--- config.mk ---
export PLATFORM = ihp-sg13g2
export DESIGN_NAME = reg_mux_n
export DESIGN_NICKNAME = d
export VERILOG_FILES = /design/src/rtl/reg_mux_n.sv
export SDC_FILE = /design/constraint.sdc
export NUM_CORES = 1
export LEC_CHECK = 0
export ABC_AREA = 1
export BUFFER_PORTS_ARGS = -buffer_cell sg13g2_buf_4
export CAP_MARGIN = 20
export CORE_AREA = 24 24 87 90
export DETAILED_ROUTE_END_ITERATION = 10
export DIE_AREA = 0 0 111 114
export PLACE_DENSITY = 0.6
export SLEW_MARGIN = 20
export SYNTH_ARGS = -nofsm -noshare
export SYNTH_HDL_FRONTEND = slang
export SYNTH_SLANG_ARGS = --single-unit
--- constraint.sdc ---
create_clock -name clk -period 0.9 [get_ports clk]
set_clock_uncertainty 0.1 [all_clocks]
set_input_delay 0.135 -clock clk [delete_from_list [all_inputs] [get_ports clk]]
set_output_delay 0.135 -clock clk [all_outputs]
set_load 0.005 [all_outputs]
--- src/rtl/reg_mux_n.sv ---
// Registered NCH:1 selector of WIDTH-bit channels with latched select, clear and range check.
// Latency: dout updates 1 cycle after en; no backpressure, every en cycle loads unconditionally.
module reg_mux_n #(
    parameter int WIDTH = 5,
    parameter int NCH   = 4,
    parameter int SELW  = 2
) (
    input  logic                 clk,
    input  logic                 rst_n,
    input  logic [NCH*WIDTH-1:0] in_bus,
    input  logic [SELW-1:0]      sel,
    input  logic                 sel_ld,
    input  logic                 en,
    input  logic                 clr,
    output logic [WIDTH-1:0]     dout,
    output logic                 dout_valid,
    output logic [SELW-1:0]      sel_q,
    output logic                 sel_err
);

    logic [SELW-1:0]  sel_lat_q, sel_lat_d;
    logic [WIDTH-1:0] dout_q, dout_d;
    logic             valid_q, valid_d;
    logic             err_q, err_d;

    logic             sel_ok;
    logic [SELW-1:0]  sel_eff;
    logic [WIDTH-1:0] chan_sel;

    always_comb begin
        sel_ok  = (32'(sel) < NCH);
        // A legal select loaded this cycle is forwarded so sel_ld+en needs no extra cycle.
        sel_eff = (sel_ld && sel_ok) ? sel : sel_lat_q;

        chan_sel = '0;
        for (int k = 0; k < NCH; k++) begin
            if (sel_eff == SELW'(k)) begin
                chan_sel = in_bus[k*WIDTH +: WIDTH];
            end
        end

        sel_lat_d = sel_lat_q;
        if (sel_ld && sel_ok) begin
            sel_lat_d = sel;
        end
        err_d = sel_ld && !sel_ok;

        dout_d  = dout_q;
        valid_d = valid_q;
        if (clr) begin
            dout_d  = '0;
            valid_d = 1'b0;
        end else if (en) begin
            dout_d  = chan_sel;
            valid_d = 1'b1;
        end
    end

    always_ff @(posedge clk) begin
        if (!rst_n) begin
            sel_lat_q <= '0;
            dout_q    <= '0;
            valid_q   <= 1'b0;
            err_q     <= 1'b0;
        end else begin
            sel_lat_q <= sel_lat_d;
            dout_q    <= dout_d;
            valid_q   <= valid_d;
            err_q     <= err_d;
        end
    end

    assign dout       = dout_q;
    assign dout_valid = valid_q;
    assign sel_q      = sel_lat_q;
    assign sel_err    = err_q;

endmodule
# After elaboration in Yosys (flattened, before gate mapping)
# Index checks and enable logic that the tools add are counted.
dict set report word_totals {
  regBits 8
  latchBits 0
  ramBits 0
  rom_bits 0
  out_inout_bits 9
  wordCells 14
  mem_count 0
}
dict set report op_classes {
  add_sub_neg 0
  n_mul 0
  div 0
  order_cmp 0
  n_eq_ne 3
  shift 0
  n_mux 5
  bitwise 1
  reduce_logical 2
}
# operator n
set op_table {}
lappend op_table {{$mux 5} 4}
lappend op_table {{$eq 2x2->1 const B} 2}
lappend op_table {{$eq 2x1->1 const B} 1}
lappend op_table {{$logic_not 2->1} 1}
lappend op_table {{$mux 2} 1}
lappend op_table {{$reduce_or 2->1} 1}
lappend op_table {{$not 1->1} 1}

# Longest topological paths before layout
# Gate-level depths: netlist of run 1.
dict set report depth {
  depth_word 6
  mapped_depth 8
}

# Worst setup path after synthesis of run 1
# OpenSTA, ideal clock, no wires.
dict set report synth_path {
  path_kind {reg2reg}
  startpoint {reg sel_lat_q[0], in the netlist sel_q[0]}
  endpoint {reg dout_q[1], in the netlist dout[1]}
  setup_time_ns 0.120
  arrival_time_ns 0.599
  t_required_ns 0.680
  path_slack_ns 0.082
  path_stages_with_launch 8
  path_cell_list {dfrbpq_1 -> nand2_2 -> nand2_2 -> nor2_2 -> nand2_1 -> nand3_1 -> nor2b_1 -> nor2b_1}
}
dict set report synth_via {
  elab_chain_len 6
  word_cells_on_any_way 9
  classes_between {eq/ne: 3; mux: 5; reduce/logical: 1}
}
# element line_no
set synth_rtl {}
lappend synth_rtl {{start: declaration} 21} ;# logic [SELW-1:0] sel_lat_q, sel_lat_d;
lappend synth_rtl {{start signal: assignment} 66} ;# sel_lat_q <= sel_lat_d;
lappend synth_rtl {{$mux 2 (*)} -}
lappend synth_rtl {{$logic_not 2->1} 37} ;# if (sel_eff == SELW'(k)) begin
lappend synth_rtl {{$mux 5 (3 in series)} 37}
lappend synth_rtl {{$mux 5 (*)} 37}
lappend synth_rtl {{end signal: assignment} 67} ;# dout_q <= dout_d;
lappend synth_rtl {{end: declaration} 22} ;# logic [WIDTH-1:0] dout_q, dout_d;
# Mark *: on every way between the ends. The rest lies on a longest branch, timed or not.
# A chain may end at the register's enable or synchronous reset.

# Worst setup path after layout of run 1
# Same ends and word-level chain as after synthesis.

==> results of run 1 <==
-- cell families after synthesis --
| kind of cell | Yosys count | synth area share (%) |
|---|---|---|
| AO/OA/AOI/OAI | 9 | 7.89 |
| flip-flops | 8 | 37.9 |
| buffers and inverters | 15 | 8.95 |
| other | 2 | 1.40 |
| AND/OR/NAND/NOR | 53 | 43.9 |
-- sequential cells by signal, indices dropped and copies added, names as in the netlist --
name and flops:
dout_valid 1, sel_q 2, dout 5
-- cell usage after synthesis (all sizes together) --
cell type / number / share of area [%]
nand2b: 1 / 0.88
inv: 13 / 7.4
tiehi: 1 / 0.70
nand2: 18 / 14
a21oi: 9 / 7.9
nor2b: 12 / 11
buf: 2 / 1.6
tielo: 1 / 0.70
nor2: 7 / 5.3
dfrbpq: 8 / 38
nand3: 15 / 13
-- layer usage --
metal   wire length (µm)  GRT usage, %  vias to the layer above
Metal5                 0             0                        -
Metal4                23             0                        0
Metal3              1390          5.66                        6
Metal2              1690          9.14                      279
Metal1                 -             -                      386
-- power groups by stage --
stage | Clock [mW] | Combinational, mW | Sequential, mW
global route | 0.153 | 0.247 | 0.512
global placement | 0 | 0.203 | 0.514
floorplan | 0 | 0.0843 | 0.513
finish | 0.138 | 0.221 | 0.510
CTS | 0.141 | 0.213 | 0.510
detailed placement | 0 | 0.206 | 0.514
-- what timing repair did --
action / CTS / global route
endpoints found under the setup margin: 5 / 5
pin swaps: 4 / 4
setup buffers: 1 / 4
gates resized for setup: 7 / 3
-- path summary, 6_finish.rpt --
kind / endpoint / startpoint / cells past startpoint / slack, ps
worst max-delay path: dout[1]$_SDFFE_PP0P_ / sel_q[0]$_SDFF_PN0_ / 7 / -10
worst min-delay path: sel_q[0]$_SDFF_PN0_ / rst_n / 3 / 50
worst max register to register: dout[1]$_SDFFE_PP0P_ / sel_q[0]$_SDFF_PN0_ / 7 / -10
worst min register to register: dout_valid$_SDFFE_PP0P_ / dout_valid$_SDFFE_PP0P_ / 2 / 210
-- critical path, stage by stage (launching register included) --
cell and delay [ps]:
dfrbpq_2 200, nand2_2 40, nand2_2 80, buf_4 100, nor2_2 70, a21oi_2 70, nor2b_1 70, nor2b_1 50
-- through the flow --
step           utilization [%]  hold WS, ps  power [mW]  worst slack (ps)  setup TNS (ps)
6_report                  46.1         47.0       0.869             -10.2           -20.2
5_1_grt                   46.1         52.4       0.911              -106            -500
4_1_cts                   45.0         45.2       0.865             -10.7           -25.0
3_5_place_dp              43.6          197       0.721             -79.0            -309
3_3_place_gp              43.6          188       0.717             -48.3            -206
2_1_floorplan                -          132       0.597              81.6               0
-- area by class of cell --
class,count,area [µm²]
fill,246,2050
timing repair buffer,51,630
clock buffer,3,27.2
sequential,8,396
tie,9,65.3
multi-input combinational,62,559
inverter,13,76.2
==> results_dict.tcl, run 1 <==
set metrics [dict create \
    status "complete, but fails checks" \
    violations "negative setup slack" \
    drt_pass1_iterations 4 \
    finish.instance_area_um2 1750 \
    crit_fanout 5 \
    antenna_found_initial 0 \
    p_sw_share_pct 19.8 \
    p_clk_share_pct 15.9 \
    cts-root-buf "buf_2" \
    clk_latency_ps 150 \
    internal_power_mw 0.697 \
    worstMarginPinSlew_ps 163 \
    cts_made_buffers 3 \
    io_pins 36 \
    rsz0062_at_grt "true" \
    dieArea_um2 12700 \
    required_ps 830 \
    antenna-diode-count 0 \
    area_delta_synth_final_pct 69.5 \
    ys_seq_area_share_pct 37.9 \
    hold_class "in -> reg" \
    p_comb_share_pct 25.4 \
    power_leakage_nw 139 \
    p_per_area_nw_per_um2 496 \
    synthesis.area_um2 1030 \
    clock_sinks 8 \
    start_util_pct 27.2 \
    slew_viol_final 0 \
    grt_usage_pct 3.58 \
    fin_ws_ps -10.2 \
    drive_gt1_share_pct 37.7 \
    min_period_ps 910 \
    start_kind "flop" \
    crit_arrival_ps 840 \
    drt_drc_violations_left 0 \
    hpwl_mm 2.68 \
    fin_cells 146 \
    end_kind "flop" \
    viasPerCell 4.60 \
    wl_per_cell_um 21.3 \
    design.core.area_um2 3800 \
    drv_fanout 0 \
    grt_max_degree 9 \
    gp_congestion 0.543 \
    grt_pass1_wl_mm 4.77 \
    num_rows 16 \
    synth_warnings 1 \
    worst_ir_drop_vdd_v 0.00270 \
    switching_power_mw 0.172 \
    fmax_mhz 1100 \
    clk_path_buf_depth 2 \
    netlist_instances 87 \
    final-hold-violation-count 0 \
    h-tree-depth 1 \
    first_global_vias 710 \
    clk_pin_slew_ps 50 \
    layout_common_cells "buf_4, nand3_1, buf_1" \
    place_area_um2 1660 \
    die_w_um 111 \
    cap_violations 0 \
    holdBufCountCts 0 \
    routed_wl_mm 3.11 \
    cts_tree "done" \
    num_tap_cells 0 \
    drt_iter0_drc 43 \
    fin_nets 175 \
    ys_ff_latch 8 \
    numPortBuffers 34 \
    ys_types 15 \
    die_h_um 114 \
    ant_nets 0 \
    slew-limit-headroom_pct 93.5 \
    final.period_utilization_pct 101 \
    postSynthAreaPerCell_um2 11.9 \
    seqPwrFrac_pct 58.7 \
    layout_commonest_cell "buf_4" \
    post-place-cells 138 \
    gr-total-overflow 0 \
    setup_viol 3 \
    vias 671 \
    critical_path_class "reg -> reg" \
]
(Power assumes the default switching activity.)
==> inputs of run 2 (changes only) <==
--- a/config.mk
+++ b/config.mk
@@ -5,13 +5,12 @@
 export SDC_FILE = /design/constraint.sdc
 export NUM_CORES = 1
 export LEC_CHECK = 0
-export ABC_AREA = 1
 export BUFFER_PORTS_ARGS = -buffer_cell sg13g2_buf_4
 export CAP_MARGIN = 20
 export CORE_AREA = 24 24 87 90
 export DETAILED_ROUTE_END_ITERATION = 10
 export DIE_AREA = 0 0 111 114
-export PLACE_DENSITY = 0.6
+export PLACE_DENSITY = 0.65
 export SLEW_MARGIN = 20
 export SYNTH_ARGS = -nofsm -noshare
 export SYNTH_HDL_FRONTEND = slang
==> run 2 against run 1 <==
The run still ends with negative setup slack unresolved. Worst setup slack lost 17 ps. Power grew 1.2%. Fmax shrank 1.9%. Combinational power shrank 5%. Cell count shrank 7.5%. Clock power grew 15%. Global-route usage grew 0.17 points. Critical path type unchanged.
==> results_dict.tcl, run 2 <==
set metrics [dict create \
    status "complete, but fails checks" \
    violations "negative setup slack" \
    h-tree-depth 1 \
    crit_arrival_ps 860 \
    first_global_vias 783 \
    grt_usage_pct 3.76 \
    drt_iter0_drc 62 \
    cp_cell_sequence "mux2_2 > a221oi_1 > a21oi_1" \
    netlist_instances 80 \
    cp-startpoint "sel_q[1]$_SDFF_PN0_" \
    cpPeakStageDelay_ps 260 \
    io_pins 36 \
    antenna_found_initial 0 \
    wl_metal2_mm 1.80 \
    fin_cells 135 \
    dp_slack_ps -46.8 \
    numPortBuffers 34 \
    synth.most_common_cell "o21ai_1" \
    grt_max_degree 9 \
    clk_path_buf_depth 2 \
    synthesis.area_um2 1220 \
    cts_made_buffers 3 \
    wl_per_cell_um 24.9 \
    layout_commonest_cell "buf_4" \
    required_ps 840 \
    num_rows 16 \
    setup_viol 5 \
    ys_types 26 \
    hpwl_mm 2.92 \
    drt_pass1_iterations 4 \
    ys_seq_area_share_pct 32.1 \
    final-hold-violation-count 0 \
    dieArea_um2 12700 \
    power_leakage_nw 134 \
    num_tap_cells 0 \
    p_per_area_nw_per_um2 486 \
    reg2reg_to "dout[2]$_SDFFE_PP0P_" \
    fin_ws_ps -27.7 \
    synth.area.top_cells "dfrbpq_1, o21ai_1, buf_16, a221oi_1, mux2_1" \
    vias 731 \
    postSynthAreaPerCell_um2 15.3 \
    regToRegStartpoint "sel_q[1]$_SDFF_PN0_" \
    drv_fanout 0 \
    rr_worst_depth 3 \
    ys_ff_latch 8 \
    nFillCells 248 \
    clk_pin_slew_ps 50 \
    gr-total-overflow 0 \
    critical_path_class "reg -> reg" \
    drive_gt1_share_pct 37.0 \
    layout_common_cells "buf_4, o21ai_1, buf_1" \
    holdBufCountCts 0 \
    synth_warnings 1 \
    slew_viol_final 0 \
    grt_pass1_wl_mm 5.07 \
    synth_area_leader_cell "dfrbpq_1" \
    design.core.area_um2 3800 \
    start_util_pct 32.2 \
    viasPerCell 5.41 \
    final.period_utilization_pct 103 \
    synth_common_cells "o21ai_1, dfrbpq_1, nor2_1, a221oi_1" \
    cts-root-buf "buf_2" \
    synthFlopType "dfrbpq_1" \
    min_period_ps 928 \
    routed_wl_mm 3.36 \
    ant_nets 0 \
    slew-limit-headroom_pct 93.0 \
    worstMarginPinSlew_ps 175 \
    cap_violations 0 \
    hold_class "in -> reg" \
    fmax_mhz 1080 \
    dr_wl_metal3_mm 1.49 \
    rsz0062_at_grt "true" \
    die_h_um 114 \
    cts_tree "done" \
    crit_end "dout[2]$_SDFFE_PP0P_" \
    post-place-cells 130 \
    worst_ir_drop_vdd_v 0.00309 \
    metal4_length_um 68 \
    final_core_util_pct 47.6 \
    r2r_slack_ps -30 \
    die_w_um 111 \
    end_kind "flop" \
    yosysTopAreaCellShare_pct 32.1 \
    antenna-diode-count 0 \
    largest_reg_flops 5 \
    crit_fanout 8 \
    clock_sinks 8 \
    area_delta_synth_final_pct 47.9 \
    slowest_stage "dfrbpq_2" \
    drt_drc_violations_left 0 \
    fin_nets 163 \
    start_kind "flop" \
    clk_latency_ps 150 \
    gp_congestion 0.533 \
]
[run 2: changes by cell type in the layout (fill, tap and decap cells not counted), moves of 7 or more]
cell     delta
nand3_1    -13
inv_1       -8
o21ai_1    +11
nand2_2     -8
nor2b_1    -10
nand2_1     -7
[run 2: routing by layer]
| metal | up-vias | part of all wire, % | global-route usage (%) |
|---|---|---|---|
| Metal5 | - | 0 | 0 |
| Metal1 | 398 | - | - |
| Metal4 | 0 | 2.0 | 0 |
| Metal3 | 18 | 44 | 5.91 |
| Metal2 | 315 | 54 | 9.60 |
[run 2: worst min path at each step]
stage / from / to / slack [ps] / cells after the start
3_3_place_gp: dout_valid$_SDFFE_PP0P_ / dout_valid$_SDFFE_PP0P_ / 210 / 2
2_1_floorplan: rst_n / sel_q[1]$_SDFF_PN0_ / 140 / 2
3_5_place_dp: dout[0]$_SDFFE_PP0P_ / dout[0]$_SDFFE_PP0P_ / 210 / 2
4_1_cts: rst_n / sel_q[1]$_SDFF_PN0_ / 60 / 3
5_1_grt: rst_n / sel_q[1]$_SDFF_PN0_ / 50 / 3
6_report: rst_n / sel_q[1]$_SDFF_PN0_ / 60 / 3
[run 2: final cells by class]
cell class	count	area, µm²	area share (%)
Sequential cell	8	396	21.9
Clock buffer	4	34.5	1.91
Multi-Input combinational cell	60	659	36.4
Tie cell	9	65.3	3.61
Inverter	6	36.3	2.01
Timing Repair Buffer	48	619	34.2
[run 2: through the flow]
stage	hold WS, ps	total power, mW	TNS, ps	instance area [µm²]
2_1_floorplan	138	0.621	0	1280
3_3_place_gp	208	0.724	-116	1760
3_5_place_dp	213	0.725	-97.6	1760
4_1_cts	56.0	0.885	-108	1800
5_1_grt	53.8	0.927	-380	1810
6_report	55.6	0.880	-86.0	1810
[run 2: critical path: cells and delay by family (launching register included)]
kind | cells | cell delay (ps)
compound gates | 2 | 250
mux | 1 | 200
flops | 1 | 260
[run 2: cell families after synthesis]
logic type / share of synthesized area [%]
other: 1.19
buffers and inverters: 12.9
AO/OA/AOI/OAI: 25.7
flip-flops: 32.1
AND/OR/NAND/NOR: 17.4
multiplexers: 10.8
[run 2: what timing repair did]
action | in CTS | in global routing
setup buffers | 0 | 1
gates resized for setup | 2 | 0
pin swaps | 5 | 7
hold endpoints to repair | 0 | 0
gates cloned | 0 | 0
endpoints found under the setup margin | 5 | 6
[run 2: power breakdown]
group,switching (mW),internal [mW],total (mW)
combinational,0.0824,0.128,0.211
sequential,0.0102,0.500,0.510
clock,0.0803,0.0784,0.159
==> inputs of run 3 (changes only) <==
--- a/config.mk
+++ b/config.mk
@@ -11,7 +11,8 @@
 export DETAILED_ROUTE_END_ITERATION = 10
 export DIE_AREA = 0 0 111 114
 export PLACE_DENSITY = 0.65
-export SLEW_MARGIN = 20
+export SKIP_LAST_GASP = 1
+export SLEW_MARGIN = 10
 export SYNTH_ARGS = -nofsm -noshare
 export SYNTH_HDL_FRONTEND = slang
 export SYNTH_SLANG_ARGS = --single-unit
==> run 3 against run 2 <==
The run still ends with negative setup slack unresolved. Sequential cell count is the same. Wire length is the same. Worst hold slack is the same.
==> results_dict.tcl, run 3 (same netlist as run 2, synthesis figures left out) <==
set metrics [dict create \
    p_clk_share_pct 18.0 \
    clk_latency_ps 150 \
    layout_commonest_cell "buf_4" \
    hold_ws_ps 55.6 \
    worstMarginPinSlew_ps 175 \
    gr-total-overflow 0 \
    dieArea_um2 12700 \
    min_period_ps 928 \
    fmax_mhz 1080 \
    drt_drc_violations_left 0 \
    drt_pass1_iterations 4 \
    p_comb_share_pct 24.0 \
    required_ps 840 \
    routed_wl_mm 3.36 \
    post-place-cells 130 \
    r2r_slack_ps -30 \
    setup_viol 5 \
    die_w_um 111 \
    num_rows 16 \
    first_global_vias 783 \
    cts_made_buffers 3 \
    num_tap_cells 0 \
    cts_tree "done" \
    clk_pin_slew_ps 50 \
    worst_ir_drop_vdd_v 0.00309 \
    clk_path_buf_depth 2 \
    seqPwrFrac_pct 58.0 \
    viasPerCell 5.41 \
    slew_viol_final 0 \
    hpwl_mm 2.92 \
    layout_common_cells "buf_4, o21ai_1, buf_1" \
    design.core.area_um2 3800 \
    end_kind "flop" \
    grt_max_degree 9 \
    clock_sinks 8 \
    numPortBuffers 34 \
    tns_ps -86.0 \
    hp-start "rst_n" \
    p_sw_share_pct 19.7 \
    p_total_mw 0.880 \
    largest_reg_flops 5 \
    antenna_found_initial 0 \
    vias 731 \
    hold_end "sel_q[1]$_SDFF_PN0_" \
    start_kind "flop" \
    fin_ws_ps -27.7 \
    antenna-diode-count 0 \
    fin_cells 135 \
    wl_per_cell_um 24.9 \
    cap_violations 0 \
    min_path_cells 3 \
    gp_congestion 0.533 \
    fin_nets 163 \
    io_pins 36 \
    die_h_um 114 \
    critical_path_class "reg -> reg" \
    hold_class "in -> reg" \
    drt_iter0_drc 61 \
    cts-root-buf "buf_2" \
    crit_arrival_ps 860 \
    grt_pass1_wl_mm 5.07 \
    p_per_area_nw_per_um2 486 \
    drive_gt1_share_pct 37.0 \
    reg2reg_to "dout[2]$_SDFFE_PP0P_" \
    drv_fanout 0 \
    ant_nets 0 \
    rsz0062_at_grt "true" \
    grt_usage_pct 3.76 \
    start_util_pct 32.2 \
    slew-limit-headroom_pct 93.0 \
    crit_fanout 8 \
    rr_worst_depth 3 \
    final.period_utilization_pct 103 \
    internal_power_mw 0.707 \
    final-hold-violation-count 0 \
    switching_power_mw 0.173 \
    violations "negative setup slack" \
    power_leakage_nw 134 \
    regToRegStartpoint "sel_q[1]$_SDFF_PN0_" \
    h-tree-depth 1 \
    area_delta_synth_final_pct 47.9 \
    dp_slack_ps -46.8 \
    status "complete, but fails checks" \
]
[run 3: power by group through the flow]
stage	Clock, mW	Combinational [mW]	Sequential, mW
CTS	0.165	0.210	0.510
global route	0.186	0.231	0.511
floorplan	0	0.107	0.514
detailed placement	0	0.208	0.517
finish	0.159	0.211	0.510
global placement	0	0.208	0.516
[run 3: what timing repair did]
action / CTS / global route
hold buffers: 0 / 0
gates resized for setup: 2 / 0
pin swaps: 5 / 7
setup buffers: 0 / 1
setup endpoints to repair: 5 / 6
[run 3: critical path, cell delays in order (launching register included)]
cell and delay, ps:
dfrbpq_2 260, mux2_2 200, a221oi_1 160, a21oi_1 90
[run 3: per-stage QoR]
step	area, µm²	util (%)
floorplan	1280	-
global placement	1760	46.4
detailed placement	1760	46.4
CTS	1800	47.4
global route	1810	47.6
finish	1810	47.6
[run 3: area by class of cell]
type	count	area, µm²
fillers	248	1990
flip-flops and latches	8	396
tie cells	9	65.3
clock buffers	4	34.5
inverters	6	36.3
multi-input cells	60	659
repair buffers	48	619
[run 3: worst max path at each step]
stage                              from                   end  depth (start not counted)
floorplan           sel_q[1]$_SDFF_PN0_  dout[3]$_SDFFE_PP0P_                          5
global placement                 sel[1]  dout[2]$_SDFFE_PP0P_                          5
detailed placement               sel[1]  dout[2]$_SDFFE_PP0P_                          5
CTS                 sel_q[1]$_SDFF_PN0_  dout[2]$_SDFFE_PP0P_                          3
global route        sel_q[0]$_SDFF_PN0_  dout[3]$_SDFFE_PP0P_                          4
finish              sel_q[1]$_SDFF_PN0_  dout[2]$_SDFFE_PP0P_                          3
[run 3: metal layers]
metal   vias to the layer above  track usage (%)  wire length [µm]
Metal1                      398                -                 -
Metal2                      315             9.60              1800
Metal3                       18             5.91              1490
Metal4                        0                0                68
Metal5                        -                0                 0
